==> src/rtl/formic_bctl_trace_in_rec_if.sv <==
// Trace-input handshake bundle for formic_bctl_trace_in_rec.
// The master drives trace words and read/clear controls; the slave is the buffer.
interface formic_bctl_trace_in_rec_if #(
  parameter int DW    = 8,
  parameter int AW    = 6,
  parameter int CNT_W = 16
);
  logic [DW-1:0]    i_data;
  logic             i_valid;
  logic             i_deq;
  logic             i_clr_drops;
  logic [DW-1:0]    o_data;
  logic             o_data_valid;
  logic             o_rec_avail;
  logic [AW:0]      o_words;
  logic             o_drop;
  logic [CNT_W-1:0] o_drop_cnt;

  modport master (
    output i_data, i_valid, i_deq, i_clr_drops,
    input  o_data, o_data_valid, o_rec_avail, o_words, o_drop, o_drop_cnt
  );
  modport slave (
    input  i_data, i_valid, i_deq, i_clr_drops,
    output o_data, o_data_valid, o_rec_avail, o_words, o_drop, o_drop_cnt
  );
endinterface

==> src/rtl/formic_bctl_trace_in_rec.sv <==
// Record-granular trace input FIFO: whole records are admitted or dropped,
// and readers only ever see committed (complete) records.
module formic_bctl_trace_in_rec #(
  parameter int DW      = 8,
  parameter int REC_LEN = 8,
  parameter int DEPTH   = 64,
  parameter int AW      = 6,
  parameter int CNT_W   = 16
) (
  input logic clk,
  input logic rst,
  formic_bctl_trace_in_rec_if.slave tif
);
  localparam int CW = (REC_LEN > 1) ? $clog2(REC_LEN) : 1;

  typedef enum logic [2:0] {IDLE = 3'b001, ENQ = 3'b010, DROP = 3'b100} state_t;

  state_t        state;
  logic [DW-1:0] mem [DEPTH];
  logic [AW:0]   wr_ptr, cm_ptr, rd_ptr, used, free, words;
  logic [CW-1:0] in_cnt;
  logic          last, room, admit, drop_dec, wr_en, deq;

  // Admission looks only at registered pointers; a same-cycle deq is not credited.
  always_comb begin
    used     = wr_ptr - rd_ptr;
    free     = (AW+1)'(DEPTH) - used;
    room     = free >= (AW+1)'(REC_LEN);
    last     = in_cnt == CW'(REC_LEN - 1);
    admit    = tif.i_valid && (state == IDLE) && room;
    drop_dec = tif.i_valid && (state == IDLE) && !room;
    wr_en    = admit || (tif.i_valid && (state == ENQ));
    words    = cm_ptr - rd_ptr;
    deq      = tif.i_deq && (words != '0);
  end

  assign tif.o_data       = mem[rd_ptr[AW-1:0]];
  assign tif.o_words      = words;
  assign tif.o_data_valid = words != '0;
  assign tif.o_rec_avail  = words >= (AW+1)'(REC_LEN);

  // in_cnt tracks record framing regardless of admit/drop, so the FSM
  // always returns to IDLE exactly on a record boundary.
  always_ff @(posedge clk or posedge rst) begin
    if (rst) begin
      state  <= IDLE;
      in_cnt <= '0;
    end else if (tif.i_valid) begin
      in_cnt <= last ? '0 : in_cnt + CW'(1);
      if (last)               state <= IDLE;
      else if (state == IDLE) state <= room ? ENQ : DROP;
    end
  end

  always_ff @(posedge clk or posedge rst) begin
    if (rst) begin
      wr_ptr <= '0;
      cm_ptr <= '0;
      rd_ptr <= '0;
    end else begin
      if (wr_en) begin
        wr_ptr <= wr_ptr + 1'b1;
        if (last) cm_ptr <= wr_ptr + 1'b1;
      end
      if (deq) rd_ptr <= rd_ptr + 1'b1;
    end
  end

  always_ff @(posedge clk) begin
    if (wr_en) mem[wr_ptr[AW-1:0]] <= tif.i_data;
  end

  // Set beats a same-cycle clear, and clear-with-increment yields 1.
  always_ff @(posedge clk or posedge rst) begin
    if (rst) begin
      tif.o_drop     <= 1'b0;
      tif.o_drop_cnt <= '0;
    end else begin
      if (drop_dec) tif.o_drop <= 1'b1;
      else if (deq) tif.o_drop <= 1'b0;
      if (tif.i_clr_drops)
        tif.o_drop_cnt <= drop_dec ? CNT_W'(1) : '0;
      else if (drop_dec && (tif.o_drop_cnt != '1))
        tif.o_drop_cnt <= tif.o_drop_cnt + 1'b1;
    end
  end
endmodule
==> src/flat_wrapper.sv <==
// flat-port wrapper written by rule: the top's interface ports become plain ports
module formic_bctl_trace_in_rec_flat 
#(
  parameter int DW      = 8,
  parameter int REC_LEN = 8,
  parameter int DEPTH   = 64,
  parameter int AW      = 6,
  parameter int CNT_W   = 16
)
  (clk, rst, tif_i_data, tif_i_valid, tif_i_deq, tif_i_clr_drops, tif_o_data, tif_o_data_valid, tif_o_rec_avail, tif_o_words, tif_o_drop, tif_o_drop_cnt);
  formic_bctl_trace_in_rec_if #(.DW(DW), .AW(AW), .CNT_W(CNT_W)) tif_i ();
  input logic clk;
  input logic rst;
  input wire logic [$bits(tif_i.i_data)-1:0] tif_i_data;
  input wire logic [$bits(tif_i.i_valid)-1:0] tif_i_valid;
  input wire logic [$bits(tif_i.i_deq)-1:0] tif_i_deq;
  input wire logic [$bits(tif_i.i_clr_drops)-1:0] tif_i_clr_drops;
  output wire logic [$bits(tif_i.o_data)-1:0] tif_o_data;
  output wire logic [$bits(tif_i.o_data_valid)-1:0] tif_o_data_valid;
  output wire logic [$bits(tif_i.o_rec_avail)-1:0] tif_o_rec_avail;
  output wire logic [$bits(tif_i.o_words)-1:0] tif_o_words;
  output wire logic [$bits(tif_i.o_drop)-1:0] tif_o_drop;
  output wire logic [$bits(tif_i.o_drop_cnt)-1:0] tif_o_drop_cnt;
  assign tif_i.i_data = tif_i_data;
  assign tif_i.i_valid = tif_i_valid;
  assign tif_i.i_deq = tif_i_deq;
  assign tif_i.i_clr_drops = tif_i_clr_drops;
  assign tif_o_data = tif_i.o_data;
  assign tif_o_data_valid = tif_i.o_data_valid;
  assign tif_o_rec_avail = tif_i.o_rec_avail;
  assign tif_o_words = tif_i.o_words;
  assign tif_o_drop = tif_i.o_drop;
  assign tif_o_drop_cnt = tif_i.o_drop_cnt;
  formic_bctl_trace_in_rec #(.DW(DW), .REC_LEN(REC_LEN), .DEPTH(DEPTH), .AW(AW), .CNT_W(CNT_W)) u_core (.clk(clk), .rst(rst), .tif(tif_i));
endmodule
==> config.mk <==
export PLATFORM = ihp-sg13g2
export DESIGN_NAME = formic_bctl_trace_in_rec_flat
export DESIGN_NICKNAME = d
export VERILOG_FILES = /design/src/rtl/formic_bctl_trace_in_rec_if.sv /design/src/rtl/formic_bctl_trace_in_rec.sv /design/src/flat_wrapper.sv
export SDC_FILE = /design/constraint.sdc
export NUM_CORES = 1
export LEC_CHECK = 0
export BUFFER_PORTS_ARGS = -buffer_cell sg13g2_buf_4
export CAP_MARGIN = 10
export CORE_MARGIN = 22
export CORE_UTILIZATION = 45
export CTS_CLUSTER_DIAMETER = 30
export CTS_CLUSTER_SIZE = 6
export DETAILED_ROUTE_END_ITERATION = 8
export PLACE_DENSITY = 0.72
export SETUP_SLACK_MARGIN = 0.1
export SYNTH_ARGS = -nofsm -noshare
export SYNTH_HDL_FRONTEND = slang
export SYNTH_SLANG_ARGS = --single-unit
==> constraint.sdc <==
create_clock -name clk -period 5.86 [get_ports clk]
set_clock_uncertainty 0.15 [all_clocks]
set_input_delay 1.172 -clock clk [delete_from_list [all_inputs] [get_ports clk]]
set_output_delay 1.172 -clock clk [all_outputs]
set_load 0.01 [all_outputs]
==> results of run 1 <==
power by group through the flow:
stage	clock network (mW)	logic (mW)	registers, mW
2_1_floorplan	0	3.01	6.92
3_3_place_gp	0	3.63	7.08
3_5_place_dp	0	3.67	7.11
4_1_cts	7.46	3.71	7.09
5_1_grt	7.66	3.93	7.16
6_report	7.45	3.70	7.08
metal layers:
layer   global-route usage (%)  share of wire [%]
Metal5                       0             0.0043
Metal4                  0.0946                1.7
Metal3                    14.4                 46
Metal2                    20.7                 52
logic make-up after synthesis:
family	after synthesis	synth area share, %
simple gates	252	4.70
xor+xnor	50	1.48
flops	556	55.7
buf+inv	233	4.95
compound gates	58	1.19
other cells	1	0.0148
mux	689	32.0
tightest hold or removal path, stage by stage (launching register included):
cell      delay, ps
dfrbpq_1        170
a21oi_1          40
a21oi_1          30
placed cells by master (no fill, tap or decap), drive strengths merged:
master	Yosys	final
a21o	3	3
a21oi	21	21
a221oi	5	5
a22oi	2	2
and2	27	27
and3	5	5
and4	3	3
buf	218	458
dfrbpq	556	556
inv	15	92
mux2	531	531
mux4	158	158
nand2	50	50
nand2b	16	16
nand3	36	36
nand3b	2	2
nand4	19	19
nor2	36	36
nor2b	26	26
nor3	13	13
nor4	8	8
o21ai	27	27
or2	3	3
or3	5	5
or4	3	3
tiehi	1	512
xnor2	27	27
xor2	23	23
flip-flops by register name, summed over array words and instances, names as in the netlist:
name,cells
u_core.state,3
u_core.in_cnt,3
u_core.rd_ptr,7
u_core.tif.o_drop,1
u_core.wr_ptr,7
u_core.mem,512
u_core.tif.o_drop_cnt,16
u_core.cm_ptr,7
worst max path at each step:
stage | to | slack, ps | cells past startpoint
detailed placement | tif_o_data[2] | 2100 | 10
CTS | tif_o_data[2] | 1660 | 10
global placement | tif_o_data[3] | 2110 | 8
global route | tif_o_data[2] | 1520 | 10
finish | tif_o_data[2] | 1690 | 10
floorplan | tif_o_data[0] | 2980 | 7
cell type report:
cell class / instances / area share [%]
clock buffers: 238 / 16.2
clock inverters: 77 / 0.830
inverters: 15 / 0.150
multi-input cells: 1049 / 30.6
flip-flops and latches: 556 / 43.3
tie cells: 512 / 5.90
repair buffers: 220 / 3.07
through the flow:
step           util, %  hold WS [ps]  setup slack (ps)
2_1_floorplan        -           109              2980
3_3_place_gp      48.2           123              2110
3_5_place_dp      48.2           122              2100
4_1_cts           58.1           132              1660
5_1_grt           58.1           145              1520
6_report          58.1           134              1690
==> metrics.txt, run 1 <==
status=complete, but fails checks; failing checks=max-fanout violations; Max Clk Rate=240 MHz; total setup buffers inserted after CTS=0; synthesized area=approximately 49,000 um2; gr usage total=8.64%; largest net degree at the start of global routing=17; WL Metal2=between 40,000 and 50,000 um; Syn. warnings=1; Die Y-Extent=374 um; GP Congestion=about 0.48; Worst EP required=4540 ps; final std cells w/o fill=2,667; Tcrit/Tclk final=a little under three quarters; n_diodes=0; Metal3 Wirelength=between 40,000 and 50,000 um; Seq pwr share=between 30% and 40%; Clock Latency Late Sink=400 ps; cts hold-fix bufs=0; port buffer count=46; initial antenna violation count=0; placed cells=roughly 2.4k; Rows=slightly below 90; Combinational Power Share=about a fifth; DR DRC count=0; antenna violation net count after detailed routing=0; global route overflow=0; critical path's top delay family=buffers and inverters; RSZ-0062 raised after global routing=false; Starting Density=~45%; fraction of layout cells with a size suffix above 1=between 10% and 20%; Num CTS Buffers=203; Critical Path Start Type=register; WHS Endpoint=u_core.state[2]; Lkg Pwr=approximately 3400 nW; post-cts sizing count=0; Worst Max-Slew Pin Slew=1430 ps; origin of the worst min-delay path=u_core.state[2]; reg2reg setup slack=2160 ps; reg2reg end=u_core.mem[60][3]; Worst-path clk slew=~20 ps; multi-input logic area=around 19,000 um2; Sw Pwr=between 3 and 4 mW; Syn-to-layout area delta=28.6%; CTS tree=built; vias in the first global route=about 18k; sequential fraction of the synthesis area=55.7%; clock power share=approximately two fifths; Setup TNS Final=0 ps; Initial DRC Count=slightly below 700; Primary FF master, synth=dfrbpq_1; Hold Path Stages=2; crit-path cells=buf_2 > buf_2 > buf_1 > buf_1 > mux4_1 > mux2_1 > nand2_1 > o21ai_1 > mux4_1 > buf_4; TAP cells=0; max-fanout violation count=1; drt wl/cell=approximately 35 um; CTS H-tree depth=5; CP bufs+invs=5; die area=140,000 um2; Synth Register Bits=556; Yosys cell types=40; Tmin final=4170 ps; clk sink count=between 500 and 600; Die W=374 um; flip-flop and latch area=between 20,000 and 30,000 um2; FILL cells=~5.0k; Longest Clk Path Bufs=4; CTS root buf=buf_16; Setup CP Type=register to primary output; Vias=between 15k and 20k; Worst EP arrival=approximately 2900 ps; Worst R2R Start=u_core.rd_ptr[1]; Avg Inst Size Synth=about 27 um2; first-pass GRT wire length=between 100,000 and 150,000 um; Setup-failing EPs final=0; Vias/cell=between 6 and 7; Max-Slew Margin vs Limit=a little over two fifths; Yosys top cell by area=dfrbpq_1; crit path max-delay cell type=buf_1; worst reg-to-reg path cell count=10; dominant cell by count in the synthesized netlist=dfrbpq_1; Post-Route WL=around 92,000 um; NumNets Final=2,570; DR pass1 iterations=4; Tot Pwr=between 15 and 20 mW; post-route cell area=about 63,000 um2; Int Pwr=between 10 and 15 mW; Switching Share=20.8%; core box area=108,000 um2; Hold Path Class=register to register; Final Hold Vio Count=0; top cells by area, synth=dfrbpq_1 56%, mux2_1 20%, mux4_1 12%; Critical Path Fanout Max=8; critical path startpoint=u_core.rd_ptr[0]; Power per Cell Area=a little under 300 nW/um2; DP Wirelength=around 66,000 um; top post-synthesis cells by count=556 x dfrbpq_1, 531 x mux2_1, 158 x mux4_1; Post-Synthesis Cells=roughly 1.8k; Final Max Slew Viols=0; # IOs=47; max incr delay on CP=about 410 ps; max-cap viol count=0; crit end category=primary output; Metal4 wire length=about 1500 um; VDD IR max=between 6 and 7 mV; top-area cell type share of the netlist area=between 50% and 60%; Placed Area=around 52,000 um2
Power figures use the tool's default switching activity.
==> run 2, diff against run 1 <==
--- a/config.mk
+++ b/config.mk
@@ -12,7 +12,7 @@
 export CTS_CLUSTER_DIAMETER = 30
 export CTS_CLUSTER_SIZE = 6
 export DETAILED_ROUTE_END_ITERATION = 8
-export PLACE_DENSITY = 0.72
+export PLACE_DENSITY = 0.74
 export SETUP_SLACK_MARGIN = 0.1
 export SYNTH_ARGS = -nofsm -noshare
 export SYNTH_HDL_FRONTEND = slang
==> constraint.sdc (replaced) <==
create_clock -name clk -period 3.7 [get_ports clk]
set_clock_uncertainty 0.15 [all_clocks]
set_input_delay 0.74 -clock clk [delete_from_list [all_inputs] [get_ports clk]]
set_output_delay 0.74 -clock clk [all_outputs]
set_load 0.01 [all_outputs]
==> run 2 against run 1 <==
Against the previous run: the flow still finishes with violations (max-fanout violations); worst setup slack worse by 1400 ps; combinational power up 59%; utilization about the same; sequential cell count unchanged; first-iteration DRC count down 3.8%; design area about the same; non-clock buffer count up 34; total power up 57%; global-route usage up 0.32 points; final cell count up 1.0%.
==> metrics.txt, run 2 (synthesis results as in run 1) <==
multi-input logic area=between 15,000 and 20,000 um2; Die W=around 370 um; Power per Cell Area=~460 nW/um2; status=complete, but fails checks; Post-Route WL=roughly 95,000 um; Setup CP Type=register to primary output; antenna violation net count after detailed routing=0; FILL cells=about 5k; DR pass1 iterations=5; gr usage total=8.96%; Setup TNS Final=0 ps; post-cts sizing count=0; crit end category=primary output; max reg flops=just over 500; Clock Latency Late Sink=roughly 400 ps; total setup buffers inserted after CTS=0; Critical Path Start Type=register; CTS tree=built; max-fanout violation count=1; Num CTS Buffers=200; failing checks=max-fanout violations; clk sink count=556; Tot Pwr=approximately 29 mW; GP Congestion=0.473; Worst Max-Slew Pin Slew=between 900 and 1000 ps; largest net degree at the start of global routing=17; cts hold-fix bufs=0; Longest Clk Path Bufs=4; vias in the first global route=18.0k; NumNets Final=2,601; max incr delay on CP=around 370 ps; Vias/cell=between 6 and 7; TAP cells=0; Worst EP arrival=between 2000 and 3000 ps; initial antenna violation count=0; Hold Path Class=register to register; Max Clk Rate=slightly below 300 MHz; flip-flop and latch area=27,200 um2; n_diodes=0; Syn-to-layout area delta=28.6%; fraction of layout cells with a size suffix above 1=between 10% and 20%; placed cells=between 2k and 2.5k; CTS H-tree depth=5; core box area=around 110,000 um2; Rows=slightly below 90; Worst-path clk slew=around 20 ps; Final Hold Vio Count=0; Tcrit/Tclk final=92.4%; commonest cells after routing, fill and taps aside=556 x dfrbpq_1, 531 x mux2_1, 512 x tiehi; Critical Path Fanout Max=8; VDD IR max=about 7.2 mV; Max-Slew Margin vs Limit=between 60% and 70%; Vias=around 17k; first-pass GRT wire length=~140,000 um; RSZ-0062 raised after global routing=false; DP Wirelength=between 60,000 and 70,000 um; crit path max-delay cell type=buf_1; port buffer count=between 40 and 50; DR DRC count=0; # IOs=between 40 and 50; Lkg Pwr=3420 nW; max-cap viol count=0; die area=about 140,000 um2; Starting Density=between 40 and 50%; final std cells w/o fill=approximately 2.7k; CTS root buf=buf_16; Initial DRC Count=657; Die Y-Extent=374 um; crit-path cells=buf_2 > buf_2 > buf_2 > buf_1 > mux4_1 > mux4_1 > mux4_1 > buf_4; global route overflow=0; Worst EP required=2810 ps; commonest non-fill, non-tap cell in the layout=dfrbpq_1; Setup-failing EPs final=0; drt wl/cell=35.3 um; Tmin final=around 3400 ps; Final Max Slew Viols=0
-- run 2: through the flow --
| stage | util [%] | setup slack [ps] | instance area [um2] | hold slack (ps) |
|---|---|---|---|---|
| floorplan | - | 1250 | 52600 | 109 |
| global placement | 48.5 | 699 | 52500 | 123 |
| detailed placement | 48.5 | 669 | 52500 | 131 |
| CTS | 58.1 | 178 | 62900 | 139 |
| global route | 58.1 | 101 | 62900 | 157 |
| finish | 58.1 | 282 | 62900 | 139 |
-- run 2: area by class of cell --
cell class / count / share of cell area, %
Sequential cell: 556 / 43.3
Multi-Input combinational cell: 1049 / 30.6
Clock buffer: 224 / 15.6
Tie cell: 512 / 5.91
Timing Repair Buffer: 254 / 3.49
Clock inverter: 84 / 0.906
Inverter: 15 / 0.150
-- run 2: per-layer routing --
layer   share of wire (%)  wire length [um]  up-vias  GRT usage [%]
Metal3                 45             42800      333           14.6
Metal2                 53             50200     7897           21.8
Metal1                  -                 -     8413              -
Metal4                2.2              2120        6          0.174
Metal5              0.030                29        -              0
-- run 2: path summary, 6_finish.rpt --
kind,startpoint,to,slack (ps),depth (start not counted)
max reg2reg,u_core.rd_ptr[2],u_core.mem[27][6],610,9
min in group asynchronous,rst,u_core.tif.o_drop_cnt[2],650,3
max in group asynchronous,rst,u_core.cm_ptr[6],2410,4
min reg2reg,u_core.state[2],u_core.state[2],140,2
max,u_core.rd_ptr[0],tif_o_data[1],280,8
min,u_core.state[2],u_core.state[2],140,2
-- run 2: power breakdown --
part           internal (mW)  switching [mW]  total, mW
clock network           8.58            2.93       11.5
registers               10.5           0.713       11.3
logic                   3.48            2.41       5.88
total                   22.6            6.05       28.7
-- run 2: worst max-delay path: cells and delay by family, from the launching register on --
kind	cells	cell delay, ps
DFF	1	230
buffers and inverters	5	1090
muxes	3	790
==> run 3, diff against run 2 <==
--- a/config.mk
+++ b/config.mk
@@ -6,13 +6,14 @@
 export NUM_CORES = 1
 export LEC_CHECK = 0
 export BUFFER_PORTS_ARGS = -buffer_cell sg13g2_buf_4
-export CAP_MARGIN = 10
+export CELL_PAD_IN_SITES_DETAIL_PLACEMENT = 0
+export CELL_PAD_IN_SITES_GLOBAL_PLACEMENT = 2
 export CORE_MARGIN = 22
-export CORE_UTILIZATION = 45
+export CORE_UTILIZATION = 43
 export CTS_CLUSTER_DIAMETER = 30
 export CTS_CLUSTER_SIZE = 6
 export DETAILED_ROUTE_END_ITERATION = 8
-export PLACE_DENSITY = 0.74
+export PLACE_DENSITY = 0.86
 export SETUP_SLACK_MARGIN = 0.1
 export SYNTH_ARGS = -nofsm -noshare
 export SYNTH_HDL_FRONTEND = slang
==> run 3 against run 2 <==
Against the previous run: the flow still finishes with violations (max-fanout violations); global-route usage shrank 0.47 points; register-to-register slack gained 150 ps; sequential cell count is the same; largest cell class unchanged; largest power group unchanged.
==> metrics.txt, run 3 (synthesis results as in run 1) <==
status=complete, but fails checks; failing checks=max-fanout violations; Vias=between 15k and 20k; Num CTS Buffers=207; Hold Path Class=register to register; # IOs=47; Power per Cell Area=around 460 nW/um2; Worst EP required=around 2800 ps; port buffer count=46; DR DRC count=0; Switching Share=a little over a fifth; Final Hold Vio Count=0; largest net degree at the start of global routing=17; Seq pwr share=~39%; Tmin final=3360 ps; NumNets Final=2,609; Die Y-Extent=about 380 um; Combinational Power Share=about a fifth; VDD IR max=9.99 mV; Critical Path Fanout Max=8; n_diodes=0; Worst Max-Slew Pin Slew=between 900 and 1000 ps; Metal3 Wirelength=41,800 um; Post-Route WL=between 90,000 and 100,000 um; max-cap viol count=0; commonest cells after routing, fill and taps aside=556 x dfrbpq_1, 531 x mux2_1, 512 x tiehi; RSZ-0062 raised after global routing=false; fraction of layout cells with a size suffix above 1=approximately an eighth; DP Wirelength=68,100 um; crit end category=primary output; max-fanout violation count=1; global route overflow=0; CTS root buf=buf_16; drt wl/cell=approximately 35 um; Clock Latency Late Sink=around 400 ps; Int Pwr=around 23 mW; Setup TNS Final=0 ps; CTS tree=built; GP Congestion=around 0.47; Starting Density=roughly 43%; initial antenna violation count=0; WL Metal2=between 50,000 and 60,000 um; Tcrit/Tclk final=about nine tenths; core box area=about 110,000 um2; Syn-to-layout area delta=29.2%; max reg flops=about 510; worst reg-to-reg path cell count=9; Critical Path Start Type=register; Final Max Slew Viols=0; commonest non-fill, non-tap cell in the layout=dfrbpq_1; die area=145,000 um2; antenna violation net count after detailed routing=0; Max Clk Rate=roughly 300 MHz; Setup-failing EPs final=0; clock power share=about two fifths; FILL cells=about 5.5k; Max-Slew Margin vs Limit=63.4%; vias in the first global route=between 15k and 20k; Worst EP arrival=between 2000 and 2500 ps; Hold Path Stages=2; clk sink count=556; Rows=a little under 90; Metal4 wire length=around 1100 um; Longest Clk Path Bufs=4; Tot Pwr=28.9 mW; Setup CP Type=register to primary output; Initial DRC Count=659; first-pass GRT wire length=approximately 140,000 um; Vias/cell=a little under 6; DR pass1 iterations=5; Lkg Pwr=about 3700 nW; TAP cells=0; Die W=approximately 380 um; Sw Pwr=between 6 and 7 mW; CTS H-tree depth=5; Worst-path clk slew=20 ps; cts hold-fix bufs=0; gr usage total=under 10%
==> run 3: power by group through the flow <==
stage          clock network (mW)  registers [mW]  logic [mW]
5_1_grt                      12.1            11.3        6.31
3_3_place_gp                    0            11.2        5.86
4_1_cts                      11.8            11.2        5.96
6_report                     11.8            11.2        5.92
3_5_place_dp                    0            11.3        5.90
2_1_floorplan                   0            11.0        4.76
==> run 3: path summary, 6_finish.rpt <==
| path | startpoint | to | slack (ps) |
|---|---|---|---|
| min | u_core.state[2] | u_core.state[2] | 130 |
| max reg2reg | u_core.rd_ptr[2] | u_core.mem[18][4] | 760 |
| max in group asynchronous | rst | u_core.state[1] | 2410 |
| max | u_core.rd_ptr[1] | tif_o_data[3] | 340 |
| min reg2reg | u_core.state[2] | u_core.state[2] | 130 |
| min in group asynchronous | rst | u_core.tif.o_drop_cnt[3] | 420 |
==> run 3: cell type report <==
type	instances	area, um2	area share (%)
clock buffers	236	10100	16.0
clock inverters	80	550	0.870
flip-flops and latches	556	27200	43.1
inverters	15	94.3	0.149
multi-input cells	1049	19300	30.5
tie cells	512	3720	5.88
repair buffers	255	2220	3.51
==> run 3: metal layers <==
metal   GRT usage (%)  part of all wire [%]  vias to the layer above
Metal2           20.7                    54                     7468
Metal4         0.0935                   1.2                        4
Metal5         0.0212                 0.069                        -
Metal1              -                     -                     8423
Metal3           13.8                    45                      138
==> run 3: repair_timing <==
action,CTS,global route
endpoints found under the setup margin,0,1
hold endpoints to repair,0,0
setup buffers,0,0
resized for setup,0,1
==> run 3: worst max-delay path, cell delays in order (launching register included) <==
cell	delay (ps)
dfrbpq_1	240
buf_1	220
buf_1	330
buf_1	300
mux4_1	190
mux2_1	160
nand2_1	60
o21ai_1	130
mux4_1	310
buf_4	120
==> run 3: metrics by stage <==
| step | utilization, % | instances | instance area [um2] | hold slack [ps] | setup slack (ps) |
|---|---|---|---|---|---|
| after floorplan | - | 2350 | 52600 | 109 | 1250 |
| after global placement | 46.3 | 2387 | 52500 | 122 | 761 |
| after detailed placement | 46.3 | 2387 | 52500 | 127 | 727 |
| after CTS | 55.7 | 2703 | 63200 | 133 | 258 |
| after global routing | 55.7 | 2703 | 63200 | 149 | 125 |
| final | 55.7 | 2703 | 63200 | 130 | 342 |
